### src/rtl/mdu_pkg.sv
// mdu_pkg: shared op codes, FSM encodings and default latency for the multiply/divide unit
package mdu_pkg;
  typedef enum logic [2:0] {
    MDU_NOP   = 3'b000,
    MDU_MULT  = 3'b001,
    MDU_MULTU = 3'b010,
    MDU_MTHI  = 3'b011,
    MDU_MTLO  = 3'b100
  } mdu_op_e;
  typedef enum logic [1:0] {
    S_IDLE = 2'd0,
    S_CALC = 2'd1,
    S_DONE = 2'd2
  } mdu_state_e;
  localparam int MUL_LAT_DEF = 4;
endpackage

### src/rtl/mul_hilo_ctrl.sv
// mul_hilo_ctrl: sequences the multicycle multiplier and owns the architectural HI/LO registers
module mul_hilo_ctrl import mdu_pkg::*; #(
  parameter int MUL_LAT = MUL_LAT_DEF,
  parameter int W = 32
) (
  input  logic         clk_sig,
  input  logic         rst_n_sig,
  input  logic         flush_sig,
  input  logic         req_valid,
  output logic         req_ready,
  input  logic [2:0]   req_op,
  input  logic [W-1:0] op_a,
  input  logic [W-1:0] op_b,
  output logic [W-1:0] hi_out,
  output logic [W-1:0] lo_out,
  output logic         busy,
  output logic         done,
  output logic         mul_ena,
  output logic         mul_sign,
  output logic [W-1:0] mul_a,
  output logic [W-1:0] mul_b,
  input  logic [W-1:0] mul_hi,
  input  logic [W-1:0] mul_lo
);
  localparam logic [3:0] CNT_INIT = 4'(MUL_LAT - 1);
  mdu_state_e state;
  mdu_op_e op;
  logic [3:0] cnt;
  logic hs;
  logic is_mul;
  assign op = mdu_op_e'(req_op);
  assign req_ready = ~busy;
  assign hs = req_valid & req_ready;
  assign is_mul = op == MDU_MULT || op == MDU_MULTU;
  // FSM: flush beats everything; IDLE/DONE accept commands, CALC holds operands until the product is sampled
  always_ff @(posedge clk_sig or negedge rst_n_sig) begin
    if (!rst_n_sig) begin
      state    <= S_IDLE;
      cnt      <= '0;
      hi_out   <= '0;
      lo_out   <= '0;
      mul_a    <= '0;
      mul_b    <= '0;
      mul_sign <= 1'b0;
      mul_ena  <= 1'b0;
      busy     <= 1'b0;
      done     <= 1'b0;
    end else if (flush_sig) begin
      state   <= S_IDLE;
      cnt     <= '0;
      mul_ena <= 1'b0;
      busy    <= 1'b0;
      done    <= 1'b0;
    end else if (state == S_CALC) begin
      if (cnt == '0) begin
        {hi_out, lo_out} <= {mul_hi, mul_lo};
        state   <= S_DONE;
        mul_ena <= 1'b0;
        busy    <= 1'b0;
        done    <= 1'b1;
      end else begin
        cnt <= cnt - 4'd1;
      end
    end else begin
      state <= S_IDLE;
      done  <= 1'b0;
      if (hs && is_mul) begin
        mul_a    <= op_a;
        mul_b    <= op_b;
        mul_sign <= op == MDU_MULT;
        cnt      <= CNT_INIT;
        state    <= S_CALC;
        mul_ena  <= 1'b1;
        busy     <= 1'b1;
      end
      if (hs && op == MDU_MTHI) hi_out <= op_a;
      if (hs && op == MDU_MTLO) lo_out <= op_a;
    end
  end
endmodule

### config.mk
export PLATFORM = ihp-sg13g2
export DESIGN_NAME = mul_hilo_ctrl
export DESIGN_NICKNAME = d
export VERILOG_FILES = /design/src/rtl/mdu_pkg.sv /design/src/rtl/mul_hilo_ctrl.sv
export SDC_FILE = /design/constraint.sdc
export NUM_CORES = 1
export LEC_CHECK = 0
export BUFFER_PORTS_ARGS = -buffer_cell sg13g2_buf_2
export CAP_MARGIN = 5
export CORE_ASPECT_RATIO = 1.1
export CORE_MARGIN = 25
export CORE_UTILIZATION = 45
export DETAILED_ROUTE_END_ITERATION = 10
export GPL_TIMING_DRIVEN = 0
export PLACE_DENSITY = 0.75
export SYNTH_ARGS = -nofsm -noshare
export SYNTH_HDL_FRONTEND = slang
export SYNTH_SLANG_ARGS = --single-unit
### constraint.sdc
create_clock -name clk_sig -period 3.3 [get_ports clk_sig]
set_input_delay 0 -clock clk_sig [delete_from_list [all_inputs] [get_ports clk_sig]]
set_output_delay 0 -clock clk_sig [all_outputs]
set_load 0.01 [all_outputs]
==> summary.txt, run 1 <==
Outcome
  – Status: complete, but fails checks
  – Failing checks: max-fanout violations

Worst setup path
  – Setup CP Type: reg -> reg
  – Slowest CP cell: buf_1
  – RR Startpoint: mul_ena
  – CP peak stage delay: between 0.4 and 0.5 ns
  – R2R setup slack: around 1.2 ns
  – Crit end category: flip-flop
  – Worst Path Buf+Inv: 5
  – Worst endpoint data arrival time: 2.29 ns
  – Delay-heaviest family, CP: buffers and inverters
  – Worst Setup Start Kind: flip-flop
  – Worst reg2reg path depth: 9
  – CP required: approximately 3.5 ns
  – End of the worst register-to-register path: mul_a[4]
  – Worst Path Max Fanout: 8
  – Worst-path cell chain: nor2b_2 > nand4_1 > buf_4 > nor2_2 > buf_16 > buf_1 > buf_16 > buf_1 > mux2_1

Clock network
  – Worst skew pair latency: 0.37 ns
  – Clk root buf: buf_8
  – # hold bufs at CTS: 133
  – Worst-path clk slew: about 0.03 ns
  – CTS Buffer Depth: 3
  – H-tree levels: 5
  – Cts repair resizes: 0
  – CTS tree: done
  – TritonCTS Sinks: between 100 and 150
  – Post-CTS setup buffer count: 0
  – Cts bufs inserted: 49

Hold path
  – Hold Crit Class: in -> reg
  – Hold endpoint: cnt[0]
  – Hold path depth: 5
  – HP Start: req_valid

Die
  – CORE AREA: 24260 µm²
  – Die Ht: approximately 210 µm
  – Num rows: 43
  – Initial Utilization: 45.86%
  – N_taps: 0
  – Die area: 42970 µm²
  – Die W: 199.9 µm
  – I/O pin cnt: 268

Placement
  – Port-buffer cells: between 200 and 300
  – GPL Wtd Cong: 0.6031
  – Post-DP HPWL: around 23 mm

Final layout
  – Area of the multi-input gates: 3879 µm²
  – Nets@finish: about 1000
  – Share of cells above drive strength 1: 38.68%
  – FILL cells: 902
  – P&R area growth vs syn: 58.05%
  – Antenna cells: 0
  – Register area: about 6700 µm²

Power and ir drop
  – Power consumption: about 6.4 mW
  – Clk pwr share: 32.3%
  – Flop pwr share: 49.0%
  – Logic pwr share: 18.7%
  – Internal cell power: 5.083 mW
  – Leakage: 630.8 nW
  – PD cells: between 300 and 400 nW/µm²
  – NetSw: around 1.3 mW
  – Worst ir drop on vdd: 2.528 mV
  – Net Sw Frac: 20.29%

GRT
  – Total congestion overflow: 0
  – Pin count of the biggest net entering global routing: 17
  – Vias in the first global route: 5514
  – Initial antenna violation count: 0
  – GRT Overall Usage: 10.11%
  – First-pass GRT wire length: around 47 mm

Run
  – Max-cap violations: 0

Logic synthesis
  – Post-Syn Area per Cell: 28.10 µm²
  – Seq cells post-synth: 136
  – Mapped Nets: 531
  – Synth warn: 1
  – Post-synthesis sequential area ratio: between 50% and 60%
  – Distinct cells, synth: 26
  – Cell Area, Synth: approximately 11000 µm²
  – Post-Syn Instances: around 400

Timing
  – Max-fanout violation count: 1
  – Tcrit/Tclk final: 62.21%
  – Final Max Slew Viols: 0
  – Slew @ Worst Pin: 0.5422 ns
  – Setup TNS: 0 ns
  – RSZ-0062 raised after global routing: false
  – Hold violation total from the final report: 0
  – Final setup vio count: 0
  – Layout Skew: 0.01532 ns
  – Slew headroom: approximately 78%
  – Tmin final: 2.053 ns
  – Achievable frequency: 487.1 MHz

Route
  – Vias: ~5100
  – TritonRoute pass-1 iters: 4
  – Wire per inst: 36.55 µm
  – Final ANT Viol Nets: 0
  – Routed wire length: 32.79 mm
  – DRC viols: 0
  – Via/cell ratio: 5.696
  – First DRT Iteration DRCs: 152
-- metrics by stage --
stage          utilization [%]  cell area (µm²)  std cells  worst slack [ns]  hold WS [ns]
2_1_floorplan                -            11130        396             2.189       0.09701
3_3_place_gp             55.81            13540        662             1.425        0.1722
3_5_place_dp             57.15            13870        707             1.247        0.1345
4_1_cts                  72.48            17590        897             1.230      0.004163
5_1_grt                  72.48            17590        897             1.070       0.04794
6_report                 72.48            17590        897             1.247       0.01313
-- synth_stat cells, drive strengths merged --
master  number  area, µm²
nand4        4      43.55
nand2        5      36.29
a21oi        6      65.32
buf         25      558.8
nand3        4      36.29
dfrbpq     136       6662
nor2b        4      43.55
nand3b       1      12.70
or3          1      12.70
nand2b       2      23.59
mux2       193       3511
and2         1      9.072
nor3         1      9.072
o21ai        2      18.14
xor2         1      14.52
nor2         5      43.55
inv          5      27.22
-- worst max path at each step --
stage | from | endpoint | slack, ns | depth (start not counted)
3_3_place_gp | rst_n_sig | lo_out[11] | 1.43 | 1
4_1_cts | mul_ena | mul_a[4] | 1.23 | 9
3_5_place_dp | mul_ena | mul_a[4] | 1.25 | 9
6_report | mul_ena | mul_a[4] | 1.25 | 9
2_1_floorplan | done | mul_a[0] | 2.19 | 7
5_1_grt | mul_ena | mul_a[10] | 1.07 | 9
-- registers in the layout, summed over array words and instances, names as in the netlist --
| name | flops |
|---|---|
| state | 1 |
| lo_out | 32 |
| hi_out | 32 |
| mul_a | 32 |
| done | 1 |
| mul_ena | 1 |
| cnt | 4 |
| mul_b | 32 |
| mul_sign | 1 |
-- power by group through the flow --
stage	logic, mW	registers, mW	clock network (mW)
5_1_grt	1.28	3.17	2.15
2_1_floorplan	0.366	3.21	0
6_report	1.19	3.12	2.06
3_3_place_gp	1.07	3.12	0
4_1_cts	1.19	3.12	2.06
3_5_place_dp	1.10	3.12	0
-- placed cells by master, fill, tap and decap left out, drive strengths merged, types with 2 or more instances in the layout --
cell type	netlist	layout
nand3	4	4
a21oi	6	6
buf	25	385
nor2	5	5
mux2	193	193
nand2b	2	2
inv	5	13
nand4	4	4
dlygate4sd3	0	133
o21ai	2	2
dfrbpq	136	136
nor2b	4	4
nand2	5	5
-- cells by family (layout without fill, tap and decap cells) --
| kind of cell | Yosys count | after routing | synth area share [%] |
|---|---|---|---|
| AO/OA/AOI/OAI | 8 | 8 | 0.7500 |
| XOR/XNOR | 1 | 1 | 0.1304 |
| buffers and inverters | 30 | 531 | 5.267 |
| flip-flops | 136 | 136 | 59.87 |
| multiplexers | 193 | 193 | 31.55 |
| AND/OR/NAND/NOR | 28 | 28 | 2.429 |
-- worst register-to-register path, delay by kind of cell (launching register included) --
kind / cells / stage delay [ns]
buffers and inverters: 5 / 1.11
muxes: 1 / 0.24
DFF: 1 / 0.22
and+or+nand+nor: 3 / 0.36
-- routing by layer --
layer / track usage (%) / up-vias / wire (µm)
Metal4: 0.4380 / 2 / 673
Metal3: 15.46 / 90 / 14110
Metal1: - / 2530 / -
Metal2: 25.72 / 2487 / 18000
Metal5: 0 / - / 2
-- cell type report --
cell class                      count  area share (%)
Sequential cell                   136           37.88
Clock inverter                      8          0.2476
Buffer                             25           3.178
Multi-Input combinational cell    230           22.06
Timing Repair Buffer              444           27.93
Clock buffer                       49           8.553
Inverter                            5          0.1548
No activity file was read; power rests on OpenSTA's default activity.
==> run 2, diff against run 1 <==
Clock period 3.3 ns to 1.9 ns, I/O delays scaled along.
==> run 2 against run 1 <==
The flow still finishes with violations (max-fanout violations). Setup slack got worse by 1.0 ns. Fmax rose by 23%. Die area did not move. Global-route usage barely moved. Sequential cell count did not move. Via count rose by 0.20%. Critical path depth did not move. Sequential power rose by 74%. Register-to-register slack got worse by 1.0 ns. Combinational power rose by 75%. Critical endpoint is now mul_b[27]. Largest cell class unchanged. Highest routed layer unchanged.
==> summary.txt, run 2 (synthesis results as in run 1) <==
Outcome
  – Status: complete, but fails checks
  – Failing checks: max-fanout violations

Clock network
  – Cts bufs inserted: 49 (unchanged)
  – Worst skew pair latency: 0.37 ns (about the same)
  – CTS Buffer Depth: 3 (unchanged)
  – TritonCTS Sinks: 136 (unchanged)
  – H-tree levels: 5 (unchanged)
  – Worst-path clk slew: 0.03 ns (about the same)
  – Clk root buf: buf_8
  – CTS tree: done

Die
  – I/O pin cnt: 268 (unchanged)
  – CORE AREA: 24260 µm² (unchanged)
  – Die Ht: 214.9 µm (unchanged)
  – Initial Utilization: 45.86% (unchanged)
  – Die W: 199.9 µm (unchanged)
  – Die area: 42970 µm² (unchanged)
  – N_taps: 0 (unchanged)
  – Num rows: 43 (unchanged)

Worst setup path
  – CP required: 2.14 ns (-1.40 ns)
  – Slowest CP cell: dfrbpq_1
  – Delay-heaviest family, CP: buffers and inverters
  – Worst Path Max Fanout: 8 (unchanged)
  – R2R setup slack: 0.23 ns (-1.01 ns)
  – Worst endpoint data arrival time: 1.91 ns (-0.38 ns)
  – Setup CP Type: reg -> reg
  – Worst-path cell chain: nor2b_2 > nand4_1 > buf_4 > nor2_2 > buf_16 > buf_4 > buf_16 > buf_1 > mux2_1
  – Worst Path Buf+Inv: 5 (unchanged)
  – CP peak stage delay: 0.22 ns (-0.20 ns)
  – Worst Setup Start Kind: flip-flop
  – Crit end category: flip-flop

Power and ir drop
  – Clk pwr share: 32.3% (about the same)
  – NetSw: 2.248 mW (+74%)
  – Flop pwr share: 49.0% (about the same)
  – Logic pwr share: 18.7% (about the same)
  – PD cells: 629.3 nW/µm² (+74%)
  – Leakage: 630.5 nW (about the same)
  – Worst ir drop on vdd: 4.385 mV (+73%)
  – Internal cell power: 8.827 mW (+74%)
  – Net Sw Frac: 20.30% (about the same)

GRT
  – Initial antenna violation count: 0 (unchanged)
  – Vias in the first global route: 5507 (-0.13%)
  – Pin count of the biggest net entering global routing: 17 (unchanged)
  – First-pass GRT wire length: 46.74 mm (about the same)
  – GRT Overall Usage: 10.10% (about the same)
  – Total congestion overflow: 0 (unchanged)

Timing
  – Slew @ Worst Pin: 0.3107 ns (-0.2315 ns)
  – Final setup vio count: 0 (unchanged)
  – Setup TNS: 0 ns (unchanged)
  – Hold Worst Slack: 0.01744 ns (+0.004311 ns)
  – Layout Skew: 0.01479 ns (-0.0005312 ns)
  – Final Max Slew Viols: 0 (unchanged)
  – Slew headroom: 87.61% (+9.2 points)
  – Hold violation total from the final report: 0 (unchanged)
  – RSZ-0062 raised after global routing: false
  – Max-fanout violation count: 1 (unchanged)
  – Tmin final: 1.667 ns (-0.3856 ns)
  – Tcrit/Tclk final: 87.75% (+26 points)
  – Achievable frequency: 599.8 MHz (+23%)

Final layout
  – FILL cells: 901 (-0.11%)
  – Commonest non-fill, non-tap cell in the layout: buf_2
  – Share of cells above drive strength 1: 39.13% (+0.45 points)
  – Antenna cells: 0 (unchanged)
  – P&R area growth vs syn: 58.16% (about the same)
  – Nets@finish: 1026 (unchanged)
  – Most frequent cells in the layout: buf_2, mux2_1, dfrbpq_1

Route
  – DRC viols: 0 (unchanged)
  – Routed wire length: 32.80 mm (about the same)
  – Final ANT Viol Nets: 0 (unchanged)
  – TritonRoute pass-1 iters: 4 (unchanged)
  – First DRT Iteration DRCs: 173 (+14%)
  – Wire per inst: 36.56 µm (about the same)
  – Via/cell ratio: 5.707 (+0.20%)
  – Vias: 5119 (+0.20%)

Placement
  – GPL Wtd Cong: 0.6031 (unchanged)
  – Post-DP HPWL: 22.98 mm (unchanged)
  – Port-buffer cells: 266 (unchanged)

Hold path
  – Hold Crit Class: in -> reg

Run
  – Max-cap violations: 0 (unchanged)
==> run 2: tightest hold or removal path, delay by kind of cell <==
| family | cells | cell delay [ns] |
|---|---|---|
| AND/OR/NAND/NOR | 3 | 0.22 |
| AO/OA/AOI/OAI | 1 | 0.06 |
| buffers and inverters | 1 | 0.06 |
==> run 2: cell type report <==
| type | count | area (µm²) | share of cell area [%] |
|---|---|---|---|
| sequential | 136 | 6662 | 37.86 |
| timing repair buffer | 444 | 4924 | 27.98 |
| multi-input combinational | 230 | 3879 | 22.04 |
| clock buffer | 49 | 1504 | 8.546 |
| buffer | 25 | 558.8 | 3.175 |
| clock inverter | 8 | 43.55 | 0.2474 |
| inverter | 5 | 27.22 | 0.1546 |
==> run 2: worst paths after layout <==
path,to,cells after the start,from
worst max-delay path,mul_b[27],9,mul_ena
worst min-delay path,cnt[0],5,req_valid
worst max register to register,mul_b[27],9,mul_ena
worst min register to register,cnt[3],2,cnt[3]
max in group asynchronous,mul_a[0],5,rst_n_sig
min in group asynchronous,mul_b[29],3,rst_n_sig
==> run 2: power groups by stage <==
stage	registers, mW	clock network, mW	logic [mW]
after floorplan	5.57	0	0.636
after global placement	5.42	0	1.86
after detailed placement	5.42	0	1.91
after CTS	5.42	3.58	2.07
after global routing	5.50	3.74	2.22
final	5.43	3.57	2.08
==> run 2: layer usage <==
| layer | track usage, % | vias up | wire length [µm] |
|---|---|---|---|
| Metal2 | 25.69 | 2474 | 17970 |
| Metal5 | 0 | - | 19 |
| Metal4 | 0.4380 | 6 | 710 |
| Metal3 | 15.46 | 109 | 14100 |
| Metal1 | - | 2530 | - |
==> run 2: through the flow <==
step / utilization (%) / setup WS [ns] / cell area (µm²) / cells / total power [mW]
6_report: 72.53 / 0.2327 / 17600 / 897 / 11.08
5_1_grt: 72.53 / 0.1090 / 17600 / 897 / 11.46
2_1_floorplan: - / 0.7890 / 11130 / 396 / 6.204
3_5_place_dp: 57.15 / -0.1532 / 13870 / 707 / 7.334
4_1_cts: 72.49 / 0.05733 / 17590 / 897 / 11.08
3_3_place_gp: 55.81 / 0.02549 / 13540 / 662 / 7.281
==> run 2: repair_timing <==
| action | in CTS | in global routing |
|---|---|---|
| endpoints found under the hold margin | 135 | 0 |
| setup buffers | 0 | 0 |
| pin swaps | 0 | 0 |
| gates resized for setup | 1 | 4 |
| endpoints found under the setup margin | 40 | 27 |
| hold buffers | 133 | 0 |
==> run 3, diff against run 2 <==
Settings changed: PLACE_DENSITY 0.75 to 0.78.
Clock period 1.9 ns to 1.5 ns, I/O delays scaled along.
==> run 3 against run 2 <==
Clock-buffer cell count did not move. Highest routed layer is now Metal4. The run still ends with max-fanout violations unresolved. Register-to-register slack got worse by 0.15 ns. Sequential power rose by 27%. Clock power rose by 27%. Via count rose by 5.3%. Global-route usage rose by 0.48 points. First-iteration DRC count rose by 110%. Non-clock buffer count rose by 18. Die area did not move. Largest cell class unchanged.
==> summary.txt, run 3 (synthesis results as in run 1) <==
Final layout
  – Antenna cells: 0 (unchanged)
  – FILL cells: 871 (-3.3%)
  – Nets@finish: 1044 (+1.8%)
  – Share of cells above drive strength 1: 40.00% (+0.87 points)
  – Most frequent cells in the layout: buf_2, mux2_1, dfrbpq_1, dlygate4sd3_1, buf_1
  – P&R area growth vs syn: 60.33%
  – Commonest non-fill, non-tap cell in the layout: buf_2

Route
  – TritonRoute pass-1 iters: 4 (unchanged)
  – Routed wire length: 34.49 mm (+5.2%)
  – Vias: 5390 (+5.3%)
  – Wire per inst: 37.69 µm (+3.1%)
  – Wire length on Metal2: 19.70 mm (+9.6%)
  – Via/cell ratio: 5.891 (+3.2%)
  – DRC viols: 0 (unchanged)
  – Final ANT Viol Nets: 0 (unchanged)
  – First DRT Iteration DRCs: 357 (+110%)
  – Routed wl Metal4: 982 µm (+38%)
  – Metal3 Wirelength: 13.81 mm (-2.0%)

Timing
  – Slew @ Worst Pin: 0.2959 ns (-0.01484 ns)
  – Final setup vio count: 0 (unchanged)
  – Final Max Slew Viols: 0 (unchanged)
  – Slew headroom: 88.20% (+0.59 points)
  – Hold violation total from the final report: 0 (unchanged)
  – Achievable frequency: 704.2 MHz (+17%)
  – Layout Skew: 0.01774 ns (+0.002955 ns)
  – Max-fanout violation count: 1 (unchanged)
  – Tcrit/Tclk final: 94.67% (+6.9 points)
  – Setup ws final: 0.07994 ns (-0.1528 ns)
  – Setup TNS: 0 ns (unchanged)
  – Tmin final: 1.420 ns (-0.2472 ns)

Worst setup path
  – Crit path depth: 8 (-1)
  – R2R setup slack: 0.08 ns (-0.15 ns)
  – Worst Setup Start Kind: flip-flop
  – RR Startpoint: mul_ena
  – CP required: 1.75 ns (-0.39 ns)
  – Slowest CP cell: dfrbpq_1
  – CP peak stage delay: 0.23 ns (about the same)
  – Crit end category: flip-flop
  – Worst reg2reg path depth: 8 (-1)
  – Setup CP Type: reg -> reg
  – Cell occurring most often along the worst timing path: buf_1
  – Worst-path cell chain: nor2b_2 > nand4_1 > buf_4 > nor2_2 > buf_1 > buf_8 > buf_1 > mux2_1
  – Worst endpoint data arrival time: 1.67 ns (-0.24 ns)
  – Delay-heaviest family, CP: buffers and inverters
  – Worst Path Buf+Inv: 4 (-1)
  – End of the worst register-to-register path: mul_b[6]
  – Worst Path Max Fanout: 8 (unchanged)

Placement
  – Setup Slack @ Placement: -0.5709 ns (-0.4178 ns)
  – GPL Wtd Cong: 0.5904 (-2.1%)
  – Port-buffer cells: 266 (unchanged)
  – Post-DP HPWL: 23.89 mm (+3.9%)

Power and ir drop
  – PD cells: 790.6 nW/µm² (+26%)
  – Leakage: 623.8 nW (-1.1%)
  – Worst ir drop on vdd: 15.93 mV (+260%)

Clock network
  – CTS tree: done
  – Worst skew pair latency: 0.37 ns (about the same)
  – Cts bufs inserted: 49 (unchanged)
  – CTS Buffer Depth: 3 (unchanged)
  – Clk root buf: buf_8
  – Worst-path clk slew: 0.03 ns (about the same)
  – TritonCTS Sinks: 136 (unchanged)
  – H-tree levels: 5 (unchanged)

GRT
  – Vias in the first global route: 5709 (+3.7%)
  – First-pass GRT wire length: 49.21 mm (+5.3%)
  – Pin count of the biggest net entering global routing: 17 (unchanged)
  – Initial antenna violation count: 0 (unchanged)
  – Total congestion overflow: 0 (unchanged)
  – GRT Overall Usage: 10.58% (+0.48 points)

Die
  – Initial Utilization: 45.86% (unchanged)
  – Num rows: 43 (unchanged)
  – Die area: 42970 µm² (unchanged)
  – Die Ht: 214.9 µm (unchanged)
  – N_taps: 0 (unchanged)
  – Die W: 199.9 µm (unchanged)
  – I/O pin cnt: 268 (unchanged)
  – CORE AREA: 24260 µm² (unchanged)

Run
  – Max-cap violations: 0 (unchanged)

Hold path
  – HP Start: req_op[0]
  – Hold path depth: 6 (+1)
  – Hold endpoint: lo_out[9]
  – Hold Crit Class: in -> reg

Outcome
  – Failing checks: max-fanout violations
  – Status: complete, but fails checks
-- run 3: report_power, final --
part | total, mW | switching (mW) | internal [mW]
Clock | 4.52 | 1.35 | 3.17
Combinational | 2.68 | 1.12 | 1.56
Sequential | 6.90 | 0.440 | 6.46
-- run 3: layout make-up --
type | instances | area, µm² | area share [%]
buffer | 25 | 558.8 | 3.132
clock buffer | 49 | 1504 | 8.431
clock inverter | 8 | 43.55 | 0.2441
inverter | 5 | 27.22 | 0.1525
multi-input combinational | 230 | 3879 | 21.74
sequential | 136 | 6664 | 37.35
timing repair buffer | 462 | 5164 | 28.94
-- run 3: metrics by stage --
step | hold WS [ns] | cell area (µm²) | std cells | total power, mW | utilization, %
CTS | 0.02928 | 17710 | 904 | 14.06 | 73.00
floorplan | 0.09701 | 11130 | 396 | 7.858 | -
global placement | 0.1724 | 13540 | 662 | 9.220 | 55.81
detailed placement | 0.1401 | 13870 | 708 | 9.311 | 57.18
global route | 0.1171 | 17840 | 915 | 14.59 | 73.53
finish | 0.1448 | 17840 | 915 | 14.11 | 73.53
-- run 3: worst min-delay path, delay by kind of cell --
family          cells  cell delay (ns)
buf+inv             2             0.17
simple gates        2             0.10
mux                 1             0.10
compound gates      1             0.08
-- run 3: worst max-delay path by stage --
| stage | endpoint | from |
|---|---|---|
| global route | mul_a[25] | mul_ena |
| finish | mul_b[6] | mul_ena |
| global placement | hi_out[23] | rst_n_sig |
| CTS | mul_b[28] | mul_ena |
| floorplan | mul_a[0] | done |
| detailed placement | mul_a[7] | mul_ena |
-- run 3: timing repair --
item,CTS,global route
setup buffers,4,11
gates resized for setup,17,8
hold endpoints to repair,136,0
hold buffers,135,0
setup endpoints to repair,103,66
pin swaps,0,2
-- run 3: layer usage --
metal	vias up	part of all wire, %	GRT usage [%]
Metal5	-	0	0
Metal4	0	2.8	0.1147
Metal3	155	40	15.03
Metal2	2666	57	28.74
Metal1	2569	-	-
